File: src/rtl/trap_pkg.sv
// trap_pkg: CSR addresses, mstatus/mie bit positions, cause codes and sequencer states
package trap_pkg;
  localparam int CSR_AW = 12;
  localparam logic [CSR_AW-1:0] CSR_MSTATUS = 12'h300;
  localparam logic [CSR_AW-1:0] CSR_MIE     = 12'h304;
  localparam logic [CSR_AW-1:0] CSR_MTVEC   = 12'h305;
  localparam logic [CSR_AW-1:0] CSR_MEPC    = 12'h341;
  localparam logic [CSR_AW-1:0] CSR_MCAUSE  = 12'h342;
  localparam logic [CSR_AW-1:0] CSR_MTVAL   = 12'h343;
  localparam int MSTATUS_MIE    = 3;
  localparam int MSTATUS_MPIE   = 7;
  localparam int MSTATUS_MPP_LO = 11;
  localparam int MSTATUS_MPP_HI = 12;
  localparam int MIE_MEIE       = 11;
  localparam int CAUSE_M_EXT_IRQ = 11;
  typedef enum logic [3:0] {
    IDLE, RD_STATUS, RD_MIE, WR_STATUS, WR_EPC, WR_CAUSE, WR_TVAL, RD_TVEC,
    MR_RD_STATUS, MR_WR_STATUS, MR_RD_EPC, REDIRECT
  } state_t;
endpackage

File: src/rtl/trap_sequencer_if.sv
// trap_sequencer_if: trap requests, CSR port and fetch redirect; master is the sequencer side
interface trap_sequencer_if #(parameter int XLEN = 32);
  import trap_pkg::*;
  logic              exc_valid;
  logic [4:0]        exc_cause;
  logic [XLEN-1:0]   exc_pc;
  logic [XLEN-1:0]   exc_tval;
  logic              mret_valid;
  logic              irq_ext;
  logic [XLEN-1:0]   irq_pc;
  logic              csr_own;
  logic [CSR_AW-1:0] csr_addr;
  logic [XLEN-1:0]   csr_wdata;
  logic              csr_we;
  logic              csr_re;
  logic [XLEN-1:0]   csr_rdata;
  logic              redirect_valid;
  logic [XLEN-1:0]   redirect_pc;
  modport master(
    input  exc_valid, exc_cause, exc_pc, exc_tval, mret_valid, irq_ext, irq_pc, csr_rdata,
    output csr_own, csr_addr, csr_wdata, csr_we, csr_re, redirect_valid, redirect_pc
  );
  modport slave(
    output exc_valid, exc_cause, exc_pc, exc_tval, mret_valid, irq_ext, irq_pc, csr_rdata,
    input  csr_own, csr_addr, csr_wdata, csr_we, csr_re, redirect_valid, redirect_pc
  );
endinterface

File: src/rtl/trap_target_calc.sv
// trap_target_calc: mtvec + trap kind -> trap entry PC
// TRAP_VECTORED_EN enables vectored mode (mtvec[1:0]==01) for interrupts.
module trap_target_calc #(
  parameter int XLEN = 32,
  parameter int IRQ_CAUSE = 11
) (
  input  logic [XLEN-1:0] mtvec,
  input  logic            irq,
  output logic [XLEN-1:0] target
);
  logic [XLEN-1:0] base;
  assign base = {mtvec[XLEN-1:2], 2'b00};
`ifdef TRAP_VECTORED_EN
  assign target = (irq && mtvec[1:0] == 2'b01) ? base + XLEN'(4 * IRQ_CAUSE) : base;
`else
  logic unused_mode;
  assign unused_mode = ^{irq, mtvec[1:0]};
  assign target = base;
`endif
endmodule

File: src/rtl/trap_sequencer.sv
// trap_sequencer: machine-mode trap/MRET sequencer driving the CSR port and fetch redirect
// Optional: TRAP_VECTORED_EN (vectored interrupt targets, see trap_target_calc).
module trap_sequencer
  import trap_pkg::*;
#(
  parameter int XLEN = 32,
  parameter int IRQ_CAUSE = CAUSE_M_EXT_IRQ
) (
  input logic clk,
  input logic rst,
  trap_sequencer_if.master b
);
  state_t state;
  logic [XLEN-1:0] cause, epc, tval, mst, target;

  function automatic logic [XLEN-1:0] trap_status(input logic [XLEN-1:0] s);
    trap_status = s;
    trap_status[MSTATUS_MPIE] = s[MSTATUS_MIE];
    trap_status[MSTATUS_MIE] = 1'b0;
    trap_status[MSTATUS_MPP_HI:MSTATUS_MPP_LO] = 2'b11;
  endfunction

  function automatic logic [XLEN-1:0] mret_status(input logic [XLEN-1:0] s);
    mret_status = s;
    mret_status[MSTATUS_MIE] = s[MSTATUS_MPIE];
    mret_status[MSTATUS_MPIE] = 1'b1;
    mret_status[MSTATUS_MPP_HI:MSTATUS_MPP_LO] = 2'b11;
  endfunction

  trap_target_calc #(.XLEN(XLEN), .IRQ_CAUSE(IRQ_CAUSE)) u_target (
    .mtvec(b.csr_rdata), .irq(cause[XLEN-1]), .target(target)
  );

  // Outputs are registered for the state being entered, so read data is consumed at the edge leaving a read state.
  always_ff @(posedge clk or posedge rst)
    if (rst) begin
      state <= IDLE;
      b.csr_own <= 1'b0;
      b.csr_we <= 1'b0;
      b.csr_re <= 1'b0;
      b.redirect_valid <= 1'b0;
      b.csr_addr <= '0;
      b.csr_wdata <= '0;
      b.redirect_pc <= '0;
      cause <= '0;
      epc <= '0;
      tval <= '0;
      mst <= '0;
    end else begin
      b.csr_we <= 1'b0;
      b.csr_re <= 1'b0;
      b.redirect_valid <= 1'b0;
      case (state)
        IDLE:
          if (b.exc_valid || b.irq_ext) begin
            state <= RD_STATUS;
            b.csr_own <= 1'b1;
            b.csr_re <= 1'b1;
            b.csr_addr <= CSR_MSTATUS;
            cause <= b.exc_valid ? {1'b0, (XLEN-1)'(b.exc_cause)} : {1'b1, (XLEN-1)'(IRQ_CAUSE)};
            epc <= b.exc_valid ? {b.exc_pc[XLEN-1:2], 2'b00} : {b.irq_pc[XLEN-1:2], 2'b00};
            tval <= b.exc_valid ? b.exc_tval : '0;
            if (!b.exc_valid && b.mret_valid) begin
              state <= MR_RD_STATUS;
              cause <= cause;
              epc <= epc;
              tval <= tval;
            end
          end else if (b.mret_valid) begin
            state <= MR_RD_STATUS;
            b.csr_own <= 1'b1;
            b.csr_re <= 1'b1;
            b.csr_addr <= CSR_MSTATUS;
          end
        RD_STATUS: begin
          mst <= b.csr_rdata;
          state <= cause[XLEN-1] ? RD_MIE : WR_STATUS;
          b.csr_re <= cause[XLEN-1];
          b.csr_we <= !cause[XLEN-1];
          b.csr_addr <= cause[XLEN-1] ? CSR_MIE : CSR_MSTATUS;
          b.csr_wdata <= cause[XLEN-1] ? '0 : trap_status(b.csr_rdata);
        end
        RD_MIE:
          if (mst[MSTATUS_MIE] && b.csr_rdata[MIE_MEIE]) begin
            state <= WR_STATUS;
            b.csr_we <= 1'b1;
            b.csr_addr <= CSR_MSTATUS;
            b.csr_wdata <= trap_status(mst);
          end else begin
            state <= IDLE;
            b.csr_own <= 1'b0;
            b.csr_addr <= '0;
          end
        WR_STATUS: begin
          state <= WR_EPC;
          b.csr_we <= 1'b1;
          b.csr_addr <= CSR_MEPC;
          b.csr_wdata <= epc;
        end
        WR_EPC: begin
          state <= WR_CAUSE;
          b.csr_we <= 1'b1;
          b.csr_addr <= CSR_MCAUSE;
          b.csr_wdata <= cause;
        end
        WR_CAUSE: begin
          state <= WR_TVAL;
          b.csr_we <= 1'b1;
          b.csr_addr <= CSR_MTVAL;
          b.csr_wdata <= tval;
        end
        WR_TVAL: begin
          state <= RD_TVEC;
          b.csr_re <= 1'b1;
          b.csr_addr <= CSR_MTVEC;
          b.csr_wdata <= '0;
        end
        RD_TVEC: begin
          state <= REDIRECT;
          b.redirect_valid <= 1'b1;
          b.redirect_pc <= target;
          b.csr_addr <= '0;
        end
        MR_RD_STATUS: begin
          state <= MR_WR_STATUS;
          b.csr_we <= 1'b1;
          b.csr_wdata <= mret_status(b.csr_rdata);
        end
        MR_WR_STATUS: begin
          state <= MR_RD_EPC;
          b.csr_re <= 1'b1;
          b.csr_addr <= CSR_MEPC;
          b.csr_wdata <= '0;
        end
        MR_RD_EPC: begin
          state <= REDIRECT;
          b.redirect_valid <= 1'b1;
          b.redirect_pc <= {b.csr_rdata[XLEN-1:2], 2'b00};
          b.csr_addr <= '0;
        end
        REDIRECT: begin
          state <= IDLE;
          b.csr_own <= 1'b0;
          b.redirect_pc <= '0;
        end
        default: state <= IDLE;
      endcase
    end
endmodule

File: src/flat_wrapper.sv
// flat-port wrapper written by rule: the top's interface ports become plain ports
module trap_sequencer_flat import trap_pkg::*;
#(
  parameter int XLEN = 32,
  parameter int IRQ_CAUSE = CAUSE_M_EXT_IRQ
)
  (clk, rst, b_exc_valid, b_exc_cause, b_exc_pc, b_exc_tval, b_mret_valid, b_irq_ext, b_irq_pc, b_csr_rdata, b_csr_own, b_csr_addr, b_csr_wdata, b_csr_we, b_csr_re, b_redirect_valid, b_redirect_pc);
  trap_sequencer_if #(.XLEN(XLEN)) b_i ();
  input logic clk;
  input logic rst;
  input wire logic [$bits(b_i.exc_valid)-1:0] b_exc_valid;
  input wire logic [$bits(b_i.exc_cause)-1:0] b_exc_cause;
  input wire logic [$bits(b_i.exc_pc)-1:0] b_exc_pc;
  input wire logic [$bits(b_i.exc_tval)-1:0] b_exc_tval;
  input wire logic [$bits(b_i.mret_valid)-1:0] b_mret_valid;
  input wire logic [$bits(b_i.irq_ext)-1:0] b_irq_ext;
  input wire logic [$bits(b_i.irq_pc)-1:0] b_irq_pc;
  input wire logic [$bits(b_i.csr_rdata)-1:0] b_csr_rdata;
  output wire logic [$bits(b_i.csr_own)-1:0] b_csr_own;
  output wire logic [$bits(b_i.csr_addr)-1:0] b_csr_addr;
  output wire logic [$bits(b_i.csr_wdata)-1:0] b_csr_wdata;
  output wire logic [$bits(b_i.csr_we)-1:0] b_csr_we;
  output wire logic [$bits(b_i.csr_re)-1:0] b_csr_re;
  output wire logic [$bits(b_i.redirect_valid)-1:0] b_redirect_valid;
  output wire logic [$bits(b_i.redirect_pc)-1:0] b_redirect_pc;
  assign b_i.exc_valid = b_exc_valid;
  assign b_i.exc_cause = b_exc_cause;
  assign b_i.exc_pc = b_exc_pc;
  assign b_i.exc_tval = b_exc_tval;
  assign b_i.mret_valid = b_mret_valid;
  assign b_i.irq_ext = b_irq_ext;
  assign b_i.irq_pc = b_irq_pc;
  assign b_i.csr_rdata = b_csr_rdata;
  assign b_csr_own = b_i.csr_own;
  assign b_csr_addr = b_i.csr_addr;
  assign b_csr_wdata = b_i.csr_wdata;
  assign b_csr_we = b_i.csr_we;
  assign b_csr_re = b_i.csr_re;
  assign b_redirect_valid = b_i.redirect_valid;
  assign b_redirect_pc = b_i.redirect_pc;
  trap_sequencer #(.XLEN(XLEN), .IRQ_CAUSE(IRQ_CAUSE)) u_core (.clk(clk), .rst(rst), .b(b_i));
endmodule
File: config.mk
export PLATFORM = asap7
export DESIGN_NAME = trap_sequencer_flat
export DESIGN_NICKNAME = d
export VERILOG_FILES = /design/src/rtl/trap_pkg.sv /design/src/rtl/trap_sequencer_if.sv /design/src/rtl/trap_target_calc.sv /design/src/rtl/trap_sequencer.sv /design/src/flat_wrapper.sv
export SDC_FILE = /design/constraint.sdc
export NUM_CORES = 1
export LEC_CHECK = 0
export BUFFER_PORTS_ARGS = -buffer_cell BUFx4_ASAP7_75t_R
export CAP_MARGIN = 10
export CORE_AREA = 1 1 23.3 23.5
export CORNER = WC
export CTS_CLUSTER_DIAMETER = 15
export DETAILED_ROUTE_END_ITERATION = 6
export DIE_AREA = 0 0 24.3 24.5
export GPL_ROUTABILITY_DRIVEN = 0
export PLACE_DENSITY = 0.5
export SLEW_MARGIN = 20
export SYNTH_ARGS = -nofsm -noshare
export SYNTH_HDL_FRONTEND = slang
export SYNTH_SLANG_ARGS = --single-unit
File: constraint.sdc
# times in ps, capacitances in fF
create_clock -name clk -period 1130 [get_ports clk]
set_input_delay 226 -clock clk [delete_from_list [all_inputs] [get_ports clk]]
set_output_delay 226 -clock clk [all_outputs]
set_load 5 [all_outputs]
==> reports/summary.log <==
[worst_setup_path] arrival time of data at the critical path endpoint 779 ps
[power_and_ir_drop] peak supply drop 1350 uV
[sta] Tightest Pin Transition 228 ps
[sta] Slew Viols, Final 0
[worst_setup_path] Critical Path Start Type register
[worst_setup_path] critical path's top delay family buffers and inverters
[drt] first-pass iteration count of the detailed router 5
[synth] number of distinct standard cells referenced by the synthesized netlist 38
[final_layout] signed area change from the synthesized netlist to the final layout 25.4%
[worst_hold_path] classification of the worst-slack hold path reg -> reg
[run_status] outcome finished clean
[final_layout] filler cell count 2381
[power_and_ir_drop] combinational share of power 51.2%
[worst_setup_path] buffer and inverter count on the worst path 2
[die] Die Span Y 24.5 um
[sta] final critical path time including I/O delays and setup 699 ps
[synth] Synth Area per Inst 0.147 um2
[die] area of the core 499 um2
[worst_setup_path] biggest fanout along the worst timing path 24
[final_layout] Diodes inserted 0
[sta] setup repair after global routing missed its margin false
[drt] antenna viol nets, final 0
[synth] sequential element share of the synthesized area 49.2%
[worst_setup_path] Critical Path Sink Type register
[synth] number of synthesized register bits 172
[die] floorplan die area 595 um2
[power_and_ir_drop] power per standard cell area 5460 mW/mm2
[clocking] CTS sink cnt 172
[power_and_ir_drop] power spent charging and discharging nets 0.349 mW
[power_and_ir_drop] internal cell power 0.556 mW
[clocking] Clock transition at path regs 20 ps
[worst_setup_path] Req. time, crit path 1209 ps
[worst_setup_path] Crit path largest cell delay 152 ps
[die] chip width 24.3 um
[drt] Routed Wire Length 3.62 mm
[global_route] Total GRT Usage 7.43%
[final_layout] total area of multi-input combinational cells 51.5 um2
[clocking] hold buffer count at cts 0
[sta] final worst path period share 61.9%
[clocking] TritonCTS clock tree built
[synth] Mapped Cells 903
[sta] endpoints failing setup 0
[global_route] grt total ovfl 0
[clocking] Root Buffer Master BUFx8_ASAP7_75t_R
[clocking] CTS Buf Count 17
[drt] routed via count divided by cell count 6.85
[power_and_ir_drop] Clk network pwr share 17.5%
[drt] post-route DRC violation count 0
[final_layout] net count of the finished layout 1350
[power_and_ir_drop] Final Total Pwr 0.907 mW
[global_route] pin count of the biggest net entering global routing 64
[worst_setup_path] start-to-end type of the worst setup path reg -> reg
[placement] port bufs 205
[sta] post-route setup TNS 0 ps
[synth] yosys warns 1
[drt] first-iteration detailed-routing DRC count 209
[worst_setup_path] library cell contributing the largest single delay on the critical path DFFASRHQNx1_ASAP7_75t_R
[synth] post-synth design cell area 133 um2
[power_and_ir_drop] share of total power in sequential cells 31.3%
[die] std cell rows 83
[worst_setup_path] most frequent cell on the critical path BUFx2_ASAP7_75t_R
[clocking] post-CTS sizing 0
[global_route] first-pass GRT wire length 5.29 mm
[sta] count of endpoints failing hold in the final timing report 0
[clocking] number of H-tree branching levels 4
[sta] Max transition margin 28.8%
[sta] achievable clock frequency 1430 MHz
[die] Initial Utilization 26.6%
[final_layout] fraction of layout instances using a drive strength above 1 35.2%
[clocking] number of setup buffers added after CTS 0
[power_and_ir_drop] Leakage 1600 nW
[sta] Fin Clk Skew 9.64 ps
[global_route] via count of the first global-routing pass 8588
[drt] Wirelength per Cell 2.61 um
[clocking] clock buffer depth 2
[worst_setup_path] series of cell instances along the critical path BUFx2 > AND3x1 > AO221x2 > BUFx2 > AO21x1 > OA22x2
[drt] Vias 9523
[power_and_ir_drop] Net Sw Frac 38.5%
[clocking] worst skew pair latency 116 ps
[final_layout] FF/Latch Area 65.2 um2
[flow_run] maximum capacitance violations 0
[placement] HPWL after DPL 2.65 mm
[die] top-level I/O count 218
layer usage:
layer	track usage, %	wire length [um]
M7	0	0
M6	0	0
M5	2.43	149
M4	2.74	308
M3	13.3	1590
M2	18.2	1580
cell type report:
type | count | area share (%)
Clock buffer | 25 | 3.98
Clock inverter | 6 | 0.465
Inverter | 154 | 4.13
Multi-Input combinational cell | 465 | 31.0
Sequential cell | 172 | 39.2
Tap cell | 166 | 2.91
Tie cell | 180 | 4.74
Timing Repair Buffer | 222 | 13.6
cells in the final DEF (no fill, tap or decap), types with 8 or more instances in the layout:
cell                     instances
TIELOx1_ASAP7_75t_R              8
OAI22x1_ASAP7_75t_R             15
AND2x2_ASAP7_75t_R               9
AO22x2_ASAP7_75t_R              30
TIEHIx1_ASAP7_75t_R            172
BUFx16f_ASAP7_75t_R             16
NAND2x1_ASAP7_75t_R             87
OA22x2_ASAP7_75t_R              29
OR4x1_ASAP7_75t_R                8
INVx1_ASAP7_75t_R              149
AO32x1_ASAP7_75t_R              42
BUFx2_ASAP7_75t_R               12
OR3x1_ASAP7_75t_R               12
DFFASRHQNx1_ASAP7_75t_R        172
OA21x2_ASAP7_75t_R              50
AOI21x1_ASAP7_75t_R             38
AOI22x1_ASAP7_75t_R             15
BUFx4_ASAP7_75t_R              205
AO21x1_ASAP7_75t_R              43
OA211x2_ASAP7_75t_R             34
NOR2x1_ASAP7_75t_R               8
OAI21x1_ASAP7_75t_R             12
path summary, 6_finish.rpt:
path / start / endpoint / slack, ps / depth (start not counted)
setup / recovery: u_core.state[3]$_DFFE_PP0P_ / u_core.b.csr_wdata[25]$_DFFE_PP0P_ / 431 / 6
hold / removal: u_core.b.csr_wdata[28]$_DFFE_PP0P_ / u_core.b.csr_wdata[28]$_DFFE_PP0P_ / 83 / 1
setup reg to reg: u_core.state[3]$_DFFE_PP0P_ / u_core.b.csr_wdata[25]$_DFFE_PP0P_ / 431 / 6
hold reg to reg: u_core.b.csr_wdata[28]$_DFFE_PP0P_ / u_core.b.csr_wdata[28]$_DFFE_PP0P_ / 83 / 1
max in group asynchronous: rst / u_core.tval[16]$_DFFE_PP0P_ / 735 / 3
min in group asynchronous: rst / u_core.b.redirect_pc[19]$_DFFE_PP0P_ / 151 / 2
Yosys cell counts:
master	count	area, um2
OA22x2_ASAP7_75t_R	29	4.23
OR2x2_ASAP7_75t_R	7	0.612
BUFx3_ASAP7_75t_R	17	1.49
TIELOx1_ASAP7_75t_R	1	0.0437
AO22x1_ASAP7_75t_R	1	0.131
OA211x2_ASAP7_75t_R	34	3.97
BUFx4f_ASAP7_75t_R	8	0.933
OR3x1_ASAP7_75t_R	12	1.05
NOR2x1_ASAP7_75t_R	8	0.700
AO21x1_ASAP7_75t_R	44	3.85
BUFx6f_ASAP7_75t_R	5	0.729
INVx2_ASAP7_75t_R	2	0.117
OR4x1_ASAP7_75t_R	8	0.816
BUFx2_ASAP7_75t_R	80	5.83
INVx1_ASAP7_75t_R	151	6.60
AO222x2_ASAP7_75t_R	1	0.175
OAI22x1_ASAP7_75t_R	15	2.19
OA33x2_ASAP7_75t_R	1	0.146
AO32x1_ASAP7_75t_R	42	4.90
NAND2x2_ASAP7_75t_R	3	0.437
NAND2x1_ASAP7_75t_R	87	7.61
AOI21x1_ASAP7_75t_R	38	4.43
AND4x1_ASAP7_75t_R	2	0.204
AND2x4_ASAP7_75t_R	1	0.146
AND2x2_ASAP7_75t_R	9	0.787
OA21x2_ASAP7_75t_R	50	5.10
AO22x2_ASAP7_75t_R	30	4.37
AND3x1_ASAP7_75t_R	7	0.612
XOR2x2_ASAP7_75t_R	1	0.160
OR2x6_ASAP7_75t_R	1	0.175
DFFASRHQNx1_ASAP7_75t_R	172	65.2
INVx3_ASAP7_75t_R	1	0.0729
AO221x1_ASAP7_75t_R	2	0.292
AOI22x1_ASAP7_75t_R	15	2.19
AOI221x1_ASAP7_75t_R	1	0.204
TIEHIx1_ASAP7_75t_R	1	0.0437
AO33x2_ASAP7_75t_R	4	0.583
OAI21x1_ASAP7_75t_R	12	1.40
registers in the layout, indices dropped and copies added (netlist names), 4 cells and up:
| name | cells |
|---|---|
| u_core.tval | 32 |
| u_core.mst | 29 |
| u_core.epc | 30 |
| u_core.b.csr_addr | 5 |
| u_core.cause | 6 |
| u_core.b.redirect_pc | 30 |
| u_core.state | 4 |
| u_core.b.csr_wdata | 32 |
power groups by stage:
stage	Clock (mW)	Combinational, mW	Sequential [mW]
6_report	0.159	0.464	0.284
4_1_cts	0.162	0.470	0.285
3_3_place_gp	0	0.464	0.287
3_5_place_dp	0	0.468	0.287
2_1_floorplan	0	0.390	0.281
5_1_grt	0.167	0.490	0.288
cells by family after synthesis:
kind of cell	share of synthesized area, %
other	0.0660
XOR/XNOR	0.121
AND/OR/NAND/NOR	9.92
AO/OA/AOI/OAI	28.8
buffers and inverters	11.9
flip-flops	49.2
metrics by stage:
stage	worst slack, ps	instance area, um2	std cells	hold WS [ps]	util, %
floorplan	77.5	140	1081	79.6	-
global placement	437	159	1357	83.2	31.8
detailed placement	431	159	1359	83.6	31.9
CTS	422	166	1390	83.4	33.3
global route	403	166	1390	86.6	33.3
finish	431	166	1390	83.4	33.3
No activity file was read; power rests on OpenSTA's default activity.
